## src/rtl/keccak_pad_absorb.sv

```systemverilog
// SHA-3 padding front end: absorbs 64-bit message words, applies domain byte plus
// pad10*1, and streams 25-lane frames (rate lanes, then zero capacity) to the permutation.
module keccak_pad_absorb #(
  parameter int          RATE_LANES = 17,
  parameter logic [7:0]  DOMAIN     = 8'h06
) (
  input  logic        clk,
  input  logic        rst,
  input  logic        pushin,
  output logic        stopin,
  input  logic        lastin,
  input  logic [3:0]  nbytes,
  input  logic [63:0] din,
  output logic        pushout,
  input  logic        stopout,
  output logic        firstout,
  output logic        lastout,
  output logic [63:0] dout
);

  typedef enum logic [1:0] {ABSORB, PAD, CAP} state_e;

  localparam logic [4:0]  RATE_LAST = 5'(RATE_LANES - 1);
  localparam logic [4:0]  LANE_LAST = 5'd24;
  localparam logic [63:0] PAD_END   = 64'h8000_0000_0000_0000;

  state_e      state_q, state_d;
  logic [4:0]  lc_q, lc_d;
  logic        final_q, final_d;
  logic        pend_q, pend_d;
  logic        pushout_q, pushout_d;
  logic        firstout_q, firstout_d;
  logic        lastout_q, lastout_d;
  logic [63:0] dout_q, dout_d;

  logic        load_ok, in_acc, emit, short_last;
  logic [3:0]  nb_eff;
  logic [5:0]  byte_sh;
  logic [4:0]  lc_inc;
  logic [63:0] lane;

  // State register
  // NOTE: sequential state uses non-blocking assignments so every flop samples
  // pre-edge values regardless of process ordering.
  always_ff @(posedge clk or posedge rst) begin
    if (rst) begin
      state_q    <= ABSORB;
      lc_q       <= '0;
      final_q    <= 1'b0;
      pend_q     <= 1'b0;
      pushout_q  <= 1'b0;
      firstout_q <= 1'b0;
      lastout_q  <= 1'b0;
      dout_q     <= '0;
    end else begin
      state_q    <= state_d;
      lc_q       <= lc_d;
      final_q    <= final_d;
      pend_q     <= pend_d;
      pushout_q  <= pushout_d;
      firstout_q <= firstout_d;
      lastout_q  <= lastout_d;
      dout_q     <= dout_d;
    end
  end

  // Output / datapath decode: handshake and the lane value offered this cycle
  always_comb begin
    // NOTE: every comb output gets a default first so no path can infer a latch.
    load_ok    = !pushout_q || !stopout;
    stopin     = (pushout_q && stopout) || (state_q != ABSORB);
    in_acc     = pushin && !stopin;
    emit       = in_acc || ((state_q != ABSORB) && load_ok);
    nb_eff     = (!lastin || (nbytes > 4'd8)) ? 4'd8 : nbytes;
    short_last = lastin && (nb_eff < 4'd8);
    byte_sh    = {nb_eff[2:0], 3'b000};
    lc_inc     = (lc_q == LANE_LAST) ? 5'd0 : lc_q + 5'd1;
    lane       = '0;
    unique case (state_q)
      ABSORB: begin
        lane = din;
        if (short_last) begin
          lane = (din & ((64'd1 << byte_sh) - 64'd1)) | ({56'd0, DOMAIN} << byte_sh);
          if (lc_q == RATE_LAST) lane = lane | PAD_END;
        end
      end
      PAD: begin
        lane = pend_q ? {56'd0, DOMAIN} : 64'd0;
        if (lc_q == RATE_LAST) lane = lane | PAD_END;
      end
      default: lane = '0;
    endcase
  end

  // Next-state logic, including the output register load
  always_comb begin
    state_d    = state_q;
    lc_d       = lc_q;
    final_d    = final_q;
    pend_d     = pend_q;
    pushout_d  = pushout_q;
    firstout_d = firstout_q;
    lastout_d  = lastout_q;
    dout_d     = dout_q;

    if (emit) lc_d = lc_inc;

    unique case (state_q)
      ABSORB: if (in_acc) begin
        if (lastin) begin
          if (short_last) begin
            final_d = 1'b1;
            state_d = (lc_q == RATE_LAST) ? CAP : PAD;
          end else begin
            // Full last word: domain byte goes in the next rate lane, possibly next frame
            pend_d = 1'b1;
            if (lc_q == RATE_LAST) state_d = CAP;
            else begin
              state_d = PAD;
              final_d = 1'b1;
            end
          end
        end else if (lc_q == RATE_LAST) begin
          state_d = CAP;
        end
      end
      PAD: if (load_ok) begin
        pend_d = 1'b0;
        if (lc_q == RATE_LAST) state_d = CAP;
      end
      CAP: if (load_ok && (lc_q == LANE_LAST)) begin
        if (final_q) begin
          final_d = 1'b0;
          pend_d  = 1'b0;
          state_d = ABSORB;
        end else if (pend_q) begin
          final_d = 1'b1;
          state_d = PAD;
        end else begin
          state_d = ABSORB;
        end
      end
      default: state_d = ABSORB;
    endcase

    if (load_ok) begin
      pushout_d  = emit;
      firstout_d = emit && (lc_q == 5'd0);
      lastout_d  = emit && (state_q == CAP) && (lc_q == LANE_LAST) && final_q;
      if (emit) dout_d = lane;
    end
  end

  assign pushout  = pushout_q;
  assign firstout = firstout_q;
  assign lastout  = lastout_q;
  assign dout     = dout_q;

endmodule

```

## config.mk

```make
export PLATFORM = asap7
export DESIGN_NAME = keccak_pad_absorb
export DESIGN_NICKNAME = d
export VERILOG_FILES = /design/src/rtl/keccak_pad_absorb.sv
export SDC_FILE = /design/constraint.sdc
export NUM_CORES = 1
export LEC_CHECK = 0
export ABC_AREA = 1
export BUFFER_PORTS_ARGS = -buffer_cell BUFx2_ASAP7_75t_R
export CAP_MARGIN = 20
export CORE_ASPECT_RATIO = 0.6
export CORE_MARGIN = 3
export CORE_UTILIZATION = 51
export CORNER = BC
export CTS_CLUSTER_DIAMETER = 10
export DETAILED_ROUTE_END_ITERATION = 8
export PLACE_DENSITY = 0.8
export SYNTH_ARGS = -nofsm -noshare
export SYNTH_HDL_FRONTEND = slang
export SYNTH_SLANG_ARGS = --single-unit
```

## constraint.sdc

```tcl
# times in ps, capacitances in fF
create_clock -name clk -period 435 [get_ports clk]
set_input_delay 0 -clock clk [delete_from_list [all_inputs] [get_ports clk]]
set_output_delay 0 -clock clk [all_outputs]
set_load 1 [all_outputs]
```

# After elaboration in Yosys (flattened, before gate mapping)

Index checks and enable logic that the tools add are counted.

Bits of input ports: 73
Word-level logic and storage cells: 84
Register bits after elaboration: 76
Output and inout port bits: 68

Bitwise operators: 2
Muxes and demuxes: 31
Eq/ne operators: 11
Order comparisons: 2
Reduce and logical (&&, ||, !) cells: 26
Add/sub/neg operators: 2
Shift-type cells: 2

Operator list:

| operator              | count |
|---|---|
| $mux 64               | 3 |
| $pmux 64 s2           | 1 |
| $and 64x64->64        | 1 |
| $or 64x64->64         | 1 |
| $shl 1x6->64 const A  | 1 |
| $shl 3x6->64 const A  | 1 |
| $sub 64x1->64 const B | 1 |
| $mux 1                | 15 |
| $mux 2                | 6 |
| $ne 2x2->1 const B    | 6 |
| $eq 5x5->1 const B    | 2 |
| $logic_and 1x1->1     | 9 |
| $reduce_and 7->1      | 1 |
| $pmux 2 s3            | 1 |
| $add 5x1->5 const B   | 1 |
| $logic_not 5->1       | 1 |
| $mux 5                | 1 |
| $reduce_and 5->1      | 1 |
| $gt 4x4->1 const B    | 1 |
| $logic_not 1->1       | 4 |
| $logic_or 1x1->1      | 4 |
| $lt 4x4->1 const B    | 1 |
| $mux 4                | 1 |
| $reduce_bool 2->1     | 2 |
| other kinds (10)      | 10 |

# Logic depth before layout (Yosys ltp)

Gate-level depths: netlist of run 1.

Depth after elaboration: 10
Gate-level depth with buffers: 9
Depth with buffers taken out: 8

# Worst setup path after synthesis of run 1

OpenSTA, ideal clock, no wires.

Kind: register to register
From: register state_q[1]
To: register lc_q[2]
Stages on the path, launching flop included: 9
Data required time: 419.8 ps
Period minus slack after synthesis: 181.1 ps
Setup slack: 253.9 ps
Setup time: 15.2 ps
Path buffers: 2
Arrival: 165.9 ps
Cells stage by stage: DFFASRHQNx1 -> BUFx6f -> NAND2x2 -> NOR2x2 -> NOR2x2 -> INVx3 -> BUFx3 -> NOR3x1 -> XOR2x1

Longest elaborated chain between the ends: 5
Elaborated cells between the ends (all ways): 6
Classes of those cells: reduce/logical (6)

Ends and longest elaborated chain:

| what                   | RTL line | RTL |
|---|---|---|
| from (decl)            | 27       | `state_e state_q, state_d;` |
| from (signal assigned) | 56       | `state_q <= state_d;` |
| $reduce_bool 2->1 *    | 71, 73   |  |
| $logic_or 1x1->1       | 71       | `stopin = (pushout_q && stopout) \|\| (state_q != ABSORB);` |
| $logic_not 1->1        | 72       | `in_acc = pushin && !stopin;` |
| $logic_and 1x1->1      | 72       |  |
| $logic_or 1x1->1 *     | 73       | `emit = in_acc \|\| ((state_q != ABSORB) && load_ok);` |
| to (signal assigned)   | 57       | `lc_q <= lc_d;` |
| to (decl)              | 28       | `logic [4:0] lc_q, lc_d;` |

Every way passes the cells marked *; elsewhere a longest branch is shown, timed or not.
A chain may end at the register's enable or synchronous reset.

# Worst setup path in the final report of run 1

From: register state_q[1]
To: register dout_q[56], in the netlist dout[56]

Longest elaborated chain between the ends: 6
Elaborated cells between the ends (all ways): 10
Classes of those cells: eq/ne (1); mux (1); reduce/logical (8)

Ends and longest elaborated chain:

| what                       | RTL line | RTL |
|---|---|---|
| $reduce_bool 2->1          | 71, 73   |  |
| $logic_or 1x1->1           | 71       |  |
| $logic_not 1->1            | 72       |  |
| $logic_and 1x1->1          | 72       |  |
| $logic_or 1x1->1           | 73       |  |
| $reduce_and 2->1 (no line) | --       |  |
| to (signal assigned)       | 63       | `dout_q <= dout_d;` |
| to (decl)                  | 34       | `logic [63:0] dout_q, dout_d;` |

Parallel ways exist; a longest one is shown, timed or not.

==> flow_summary.toml, run 1 <==
[run_status]
status = "completed"

[setup_path]
timing_worst_setup_path_type = "register to register"
cp_top_family = "simple AND/OR/NAND/NOR gates"
worstPathArrival_ps = 368
slowest_stage = "DFFASRHQNx1"
start_kind = "register"
critPathBufInv = 2
max_stage_delay_ps = 68
path_common_cell = "NOR2x2"
crit_end = "dout[56]"
rrSetupSlack_ps = 114
reg2reg_depth = 6
cp_max_fo = 50
crit_chain = "NAND2x2 > NOR2x2 > NOR2x2 > INVx3 > AO32x1 > BUFx2"
r2r-end = "dout[56]"
setup.worst_path.start = "state_q[1]"
required_ps = 481
critPathCaptureType = "register"
r2r-start = "state_q[1]"
cp.depth = 6

[sta]
hold_violations = 0
fin_crit_ps = 321.4
slew_viol_final = 0
fin_tns_setup_ps = 0
rsz0062_at_grt = "false"
tightest_slew_ps = 136.1
fin_hold_ws_ps = 0.08379
finClkSkew_ps = 3.347
fmax_ghz = 3.112
period_share_pct = 73.88
relSlewSlack_pct = 57.47
finalSetupViolCount = 0

[clock_tree]
cts.path.max_buffers = 2
cts_sinks = 76
root_buffer = "BUFx4"
insertion_delay_ps = 48
clkSlewWorstSetupHoldPaths_ps = 20
cts_buffers = 9
cts_setup_buffers = 0
post_cts_resized = 0
cts_max_level = 3
cts_tree = "done"
cts_hold_buffers = 135

[route]
dr.pass1.iters = 3
drt-initial-drc-count = 126
via_count = 5787
routed_via_density = 6.409
drc = 0
routed_wl_um = 2014
wl_per_cell_um = 2.230
ant_nets = 0

[logic_synthesis]
synth_top_flop_cell = "DFFASRHQNx1"
yosysWarnings = 1
netlist_area_um2 = 56.09
synth_seq_cells = 76
syn_avg_cell_area_um2 = 0.1438
yosysSeqAreaShare_pct = 51.36
yosysUniqueCellTypes = 29
synthCells = 390
async_flop_share_pct = 100.0

[die]
rows = 29
core_area_um2 = 105.7
die_h_um = 14.12
start_util_pct = 53.06
die_area_um2 = 275.9
ioPinCount = 141
die_w_um = 19.54

[power]
p_per_area_nw_per_um2 = 13050
peakVddDrop_mv = 3.297
p_leak_uw = 0.04198
power_uw = 1167

[placed_design]
gp_congestion = 0.5596
dp_cells = 647
io_buffers = 140
hpwl_um = 1301

[finish]
drive_above_1_share_pct = 49.82
num-fill-cells = 444
fin_nets = 913
mostFrequentLayoutCells = "BUFx2, INVx1, DFFASRHQNx1, TIEHIx1, AO32x1"
n_antenna_cell = 0
final_common_cell = "BUFx2"
finalNonFillerCells = 903
area.growth.synth_to_final_pct = 59.50

[hold_path]
hold_class = "input pin to register"
min_from = "din[47]"

[global_routing]
grt_pass1_wl_um = 2679
grt-ovfl-total = 0
grt_usage_pct = 7.689
grt_pass1_vias = 4749
grt_max_degree = 51

[job]
cap_violations = 0
## per-stage QoR
stage	util [%]	setup WS [ps]	cell area, um^2
after floorplan	-	253.9	59.37
after global placement	66.10	142.6	69.87
after detailed placement	66.40	134.2	70.19
after CTS	77.39	130.3	81.81
after global routing	84.63	111.1	89.46
final	84.63	113.6	89.46
## kinds of logic after synthesis
group / Yosys count / synth area share, %
compound gates: 104 / 22.62
simple gates: 83 / 14.27
buf+inv: 124 / 11.07
flops: 76 / 51.36
xor+xnor: 2 / 0.5979
other cells: 1 / 0.07798
## how the worst min path moves through the flow
stage               end  depth (start not counted)
4_1_cts        dout[13]                          2
2_1_floorplan  dout[16]                          2
3_3_place_gp   dout[19]                          3
6_report       dout[47]                          5
5_1_grt        dout[40]                          5
3_5_place_dp   dout[22]                          3
## state kept, by name, summed over array words and instances (netlist names)
name / cells
firstout: 1
final_q: 1
lc_q: 5
dout: 64
pend_q: 1
state_q: 2
lastout: 1
pushout: 1
## power breakdown
group	switching, uW	internal (uW)
clock network	101	86.7
registers	62.4	345
logic	296	277
total	459	708
## synthesized netlist by cell type (7+ instances only)
cell | instances | area, um^2
NAND2x1 | 32 | 2.799
AOI21x1 | 7 | 0.8165
OAI22x1 | 17 | 2.479
OAI21x1 | 20 | 2.333
NOR2x1 | 19 | 1.662
AND3x1 | 9 | 0.7873
BUFx2 | 13 | 0.9477
AO21x1 | 9 | 0.7873
AND2x2 | 9 | 0.7873
DFFASRHQNx1 | 76 | 28.81
AO32x1 | 34 | 3.966
INVx1 | 102 | 4.461
## routing by layer
layer	global-route usage [%]	part of all wire, %	wire (um)	vias up
M7	0	0	0	-
M6	0	0	0	0
M5	3.260	6.9	138	0
M4	6.026	17	342	100
M3	13.26	45	913	529
M2	15.57	31	619	3062
M1	-	-	-	2096
## worst min-delay path, cell delays in order
cell    delay, ps
BUFx2          11
BUFx2          12
BUFx2          12
AO32x1         15
BUFx2          13
## area by class of cell
cell class                 instances  area (um^2)  share of cell area [%]
sequential                        76        28.81                   32.20
inverter                         106        4.724                   5.280
clock inverter                     5       0.3937                  0.4400
timing repair buffer             382        28.11                   31.42
clock buffer                      11        1.385                   1.548
multi-input combinational        189        21.02                   23.50
tap                               58        1.691                   1.890
tie                               76        3.324                   3.716
Power figures use the tool's default switching activity.
==> inputs of run 2 (changes only) <==
--- a/config.mk
+++ b/config.mk
@@ -10,11 +10,11 @@
 export CAP_MARGIN = 20
 export CORE_ASPECT_RATIO = 0.6
 export CORE_MARGIN = 3
-export CORE_UTILIZATION = 51
+export CORE_UTILIZATION = 47
 export CORNER = BC
 export CTS_CLUSTER_DIAMETER = 10
 export DETAILED_ROUTE_END_ITERATION = 8
-export PLACE_DENSITY = 0.8
+export PLACE_DENSITY = 0.78
 export SYNTH_ARGS = -nofsm -noshare
 export SYNTH_HDL_FRONTEND = slang
 export SYNTH_SLANG_ARGS = --single-unit
==> constraint.sdc (replaced) <==
# times in ps, capacitances in fF
create_clock -name clk -period 290 [get_ports clk]
set_input_delay 0 -clock clk [delete_from_list [all_inputs] [get_ports clk]]
set_output_delay 0 -clock clk [all_outputs]
set_load 1 [all_outputs]
==> flow_summary.toml, run 2 (synthesized netlist as in run 1, its figures left out) <==
[power]
peakVddDrop_mv = 7.281
p_leak_uw = 0.04152
p_per_area_nw_per_um2 = 19700

[setup_path]
slowest_stage = "DFFASRHQNx1"
cp_max_fo = 16
worstPathArrival_ps = 300
rrSetupSlack_ps = 23
crit_chain = "NAND2x2 > INVx2 > AND3x1 > BUFx3 > INVx1 > OAI21x1 > BUFx2"
critPathCaptureType = "register"
timing_worst_setup_path_type = "register to register"
start_kind = "register"
max_stage_delay_ps = 67
required_ps = 324

[global_routing]
grt_pass1_vias = 4834
grt_max_degree = 51
grt_pass1_wl_um = 2676
grt_usage_pct = 7.308
grt-ovfl-total = 0

[die]
rows = 30
die_w_um = 20.10
core_area_um2 = 113.7
die_area_um2 = 290.7
die_h_um = 14.46
start_util_pct = 49.32
ioPinCount = 141

[route]
drt-initial-drc-count = 188
ant_nets = 0
via_count = 5515
wl_per_cell_um = 2.161
dr.pass1.iters = 4
drc = 0
routed_via_density = 6.169
routed_wl_um = 1932

[clock_tree]
root_buffer = "BUFx4"
cts_tree = "done"
post_cts_resized = 0
clkSlewWorstSetupHoldPaths_ps = 18
cts_max_level = 3
insertion_delay_ps = 47
cts_sinks = 76
cts_buffers = 9
cts.path.max_buffers = 2

[sta]
relSlewSlack_pct = 70.23
finClkSkew_ps = 3.082
hold_violations = 0
setup_ws_ps = 23.44
rsz0062_at_grt = "false"
fin_hold_ws_ps = 0.3386
fin_crit_ps = 266.6
slew_viol_final = 0
finalSetupViolCount = 0
tightest_slew_ps = 95.26
period_share_pct = 91.92
fin_tns_setup_ps = 0
fmax_ghz = 3.752

[finish]
drive_above_1_share_pct = 49.16
multi_input_area_um2 = 21.02
regArea_um2 = 28.81
num-fill-cells = 531
finalNonFillerCells = 894
mostFrequentLayoutCells = "BUFx2, INVx1, DFFASRHQNx1, TIEHIx1, AO32x1"
area.growth.synth_to_final_pct = 58.25
fin_nets = 904
n_antenna_cell = 0
final_common_cell = "BUFx2"
largest_reg_flops = 64
design_area_um2 = 88.76

[placed_design]
hpwl_um = 1339
dp_cells = 652
io_buffers = 140
gp_congestion = 0.5510
place_ws_ps = 45.87
dpl_cell_area_um2 = 70.28

[run_status]
status = "completed"

[job]
cap_violations = 0

[hold_path]
hold_class = "input pin to register"
[run 2: cell types whose count changed in the layout (fill, tap and decap cells not counted)]
| cell | change |
|---|---|
| BUFx8 | +1 |
| INVx3 | -3 |
| BUFx12 | +1 |
| INVx4 | -2 |
| BUFx2 | -11 |
| BUFx3 | +4 |
| BUFx16f | -1 |
[run 2: final timing paths]
kind,to,cells past startpoint,start
min,dout[63],4,nbytes[3]
max,dout[49],7,state_q[1]
min in group asynchronous,dout[50],5,rst
max reg2reg,dout[49],7,state_q[1]
min reg2reg,dout[18],1,dout[18]
max in group asynchronous,dout[19],5,rst
[run 2: repair_timing]
action	CTS	global route
setup buffers	0	0
hold endpoints to repair	91	59
hold buffers	135	93
[run 2: per-stage QoR]
stage               utilization [%]  total power [uW]
finish                        78.05              1749
CTS                           72.09              1690
global placement              61.79              1295
detailed placement            61.79              1306
global route                  78.05              1811
floorplan                         -              1098
[run 2: final cells by class]
class                      instances  share of cell area [%]
timing repair buffer             373                   30.72
tap                               60                   1.971
multi-input combinational        189                   23.69
sequential                        76                   32.46
tie                               76                   3.745
inverter                         106                   5.322
clock buffer                      14                   2.102
[run 2: routing by layer]
layer | global-route usage, % | vias up | wire, um | part of all wire (%)
M1 | - | 2077 | - | -
M2 | 14.36 | 2870 | 592 | 31
M3 | 12.36 | 485 | 825 | 43
M4 | 6.523 | 81 | 384 | 20
M5 | 3.112 | 2 | 125 | 6.5
M6 | 0 | 0 | 3 | 0.16
M7 | 0 | - | 0 | 0
[run 2: worst max-delay path, delay by kind of cell (launching register included)]
family | cells | cell delay, ps
flops | 1 | 67
simple gates | 2 | 74
buf+inv | 4 | 92
compound gates | 1 | 14
[run 2: where the power goes]
group | internal [uW] | switching (uW) | total (uW)
logic | 406 | 434 | 840
clock network | 163 | 132 | 295
registers | 518 | 95.8 | 613
total | 1090 | 662 | 1750
==> inputs of run 3 (changes only) <==
--- a/config.mk
+++ b/config.mk
@@ -5,12 +5,12 @@
 export SDC_FILE = /design/constraint.sdc
 export NUM_CORES = 1
 export LEC_CHECK = 0
-export ABC_AREA = 1
+export ABC_AREA = 0
 export BUFFER_PORTS_ARGS = -buffer_cell BUFx2_ASAP7_75t_R
 export CAP_MARGIN = 20
 export CORE_ASPECT_RATIO = 0.6
 export CORE_MARGIN = 3
-export CORE_UTILIZATION = 47
+export CORE_UTILIZATION = 46
 export CORNER = BC
 export CTS_CLUSTER_DIAMETER = 10
 export DETAILED_ROUTE_END_ITERATION = 8
==> flow_summary.toml, run 3 <==
[sta]
tightest_slew_ps = 154.1
fmax_ghz = 4.046
finalSetupViolCount = 0
hold_violations = 1
fin_tns_setup_ps = 0
fin_crit_ps = 247.2
period_share_pct = 85.24
fin_hold_ws_ps = -0.8022
relSlewSlack_pct = 51.85
rsz0062_at_grt = "false"
finClkSkew_ps = 2.885
slew_viol_final = 0

[global_routing]
grt-ovfl-total = 0
grt_usage_pct = 7.211
grt_use_m4_pct = 5.057
grt_pass1_wl_um = 2488
grt_pass1_vias = 4399
m2_usage_pct = 14.46
use_m3_pct = 13.08
grt_max_degree = 77
top_usage_layer = "M2"

[clock_tree]
cts_max_level = 3
cts.path.max_buffers = 2
cts_buffers = 9
post_cts_resized = 0
cts_sinks = 76
clkSlewWorstSetupHoldPaths_ps = 21
root_buffer = "BUFx4"
cts_tree = "done"
insertion_delay_ps = 47

[power]
switching_share_pct = 35.40
seq_power_share_pct = 36.3
pwr-share-comb_pct = 48.3
p_per_area_nw_per_um2 = 21610
internal_power_uw = 1172
p_clk_share_pct = 15.4
peakVddDrop_mv = 5.577
p_sw_uw = 642.5
p_leak_uw = 0.03829

[setup_path]
crit_chain = "AND2x4 > OA211x2 > AND5x1 > AO221x2 > BUFx2"
timing_worst_setup_path_type = "register to register"
critPathCaptureType = "register"
cp_top_family = "compound AO/OA/AOI/OAI gates"
max_stage_delay_ps = 68
slowest_stage = "DFFASRHQNx1"
required_ps = 333
critPathBufInv = 1
worstPathArrival_ps = 290
start_kind = "register"
cp_max_fo = 37

[logic_synthesis]
yosysMostFrequentCell = "INVx1"
ys_top_cells_by_count = "INVx1, DFFASRHQNx1, AO32x1"
synth_area_leaders = "DFFASRHQNx1, AO22x1, AO32x1, INVx1, AO21x1"
yosysSeqAreaShare_pct = 56.06
async_flop_share_pct = 100.0
syn_avg_cell_area_um2 = 0.1543
netlist.top_cell.by_area = "DFFASRHQNx1"
synth_seq_cells = 76
synth_top_flop_cell = "DFFASRHQNx1"
netlist_area_um2 = 51.40
yosysUniqueCellTypes = 35
yosysWarnings = 1
synth_top_area_share_pct = 56.06
synthCells = 333

[route]
via_count = 5370
routed_via_density = 6.439
drt-initial-drc-count = 104
dr.pass1.iters = 4
drc = 0
wl_per_cell_um = 2.301
ant_nets = 0
routed_wl_um = 1919

[finish]
drive_above_1_share_pct = 54.12
largest_reg_flops = 64
design_area_um2 = 84.00
area.growth.synth_to_final_pct = 63.43
final_common_cell = "BUFx2"
finish.utilization_pct = 78.83
mostFrequentLayoutCells = "BUFx2, INVx1, DFFASRHQNx1, TIEHIx1, AO32x1"
n_antenna_cell = 0
fin_nets = 845

[die]
die_h_um = 14.19
core_area_um2 = 106.6
die_w_um = 19.65
rows = 29
die_area_um2 = 278.7
start_util_pct = 48.24
ioPinCount = 141

[run_status]
violations = "hold timing"
status = "finished, violations left"

[hold_path]
hold_class = "input pin to asynchronous set/reset pin"

[placed_design]
gp_congestion = 0.5413
dpl_cell_area_um2 = 65.20
hpwl_um = 1231
io_buffers = 140

[job]
cap_violations = 0
-- run 3: cell count changes in the layout (fill, tap and decap cells not counted), sizes merged, moves of 5 or more --
cell   change
AO21       +5
AO22      +25
AOI22      -5
NAND2     -25
OAI22     -12
OAI21     -18
NOR2      -17
OA211      +5
OR2        +5
INV       -18
-- run 3: power by group through the flow --
stage                     Clock (uW)  Combinational (uW)  Sequential, uW
final                            279                 877             659
after global routing             291                 920             666
after CTS                        278                 802             655
after detailed placement           0                 691             664
after global placement             0                 681             662
after floorplan                    0                 470             650
-- run 3: layout make-up --
cell class	instances	area, um^2
sequential	76	28.81
fill	403	22.56
tie	76	3.324
tap	58	1.691
inverter	85	3.762
clock buffer	11	1.385
multi-input combinational	151	17.12
timing repair buffer	373	27.34
clock inverter	4	0.5686
-- run 3: layer usage --
layer / vias to the layer above / routed length [um]
M5: 0 / 117
M6: 0 / 0
M1: 1947 / -
M3: 539 / 887
M4: 90 / 322
M7: - / 0
M2: 2794 / 592
-- run 3: worst paths after layout --
check | startpoint | end | slack, ps | cells after the start
setup / recovery | state_q[0] | dout[41] | 43 | 5
hold / removal | rst | dout[43] | -0.8 | 6
setup reg to reg | state_q[0] | dout[41] | 43 | 5
hold reg to reg | dout[9] | dout[9] | 47 | 2
max in group asynchronous | rst | pushout | 233 | 6
min in group clk | din[21] | dout[21] | 0.1 | 5
-- run 3: timing repair --
| item | 4_1_cts | 5_1_grt |
|---|---|---|
| hold buffers | 122 | 109 |
| endpoints found under the hold margin | 151 | 140 |
| setup buffers | 0 | 0 |
-- run 3: logic make-up after synthesis --
family	Yosys count	share of synthesized area, %
other cells	1	0.08511
xor+xnor	2	0.6241
compound gates	106	24.88
buf+inv	105	10.55
flops	76	56.06
simple gates	43	7.801
-- run 3: stage by stage --
stage	hold slack, ps	instances	total power, uW	setup WS [ps]
2_1_floorplan	0.6113	408	1120	121.3
5_1_grt	-1.077	834	1877	39.02
4_1_cts	-35.62	725	1735	57.14
3_5_place_dp	13.77	588	1355	69.15
6_report	-0.8022	834	1815	42.82
3_3_place_gp	13.62	588	1343	73.25
-- run 3: worst register-to-register path, stage delays in order, from the launching register on --
cell	delay [ps]
DFFASRHQNx1	68
AND2x4	30
OA211x2	58
AND5x1	47
AO221x2	26
BUFx2	14
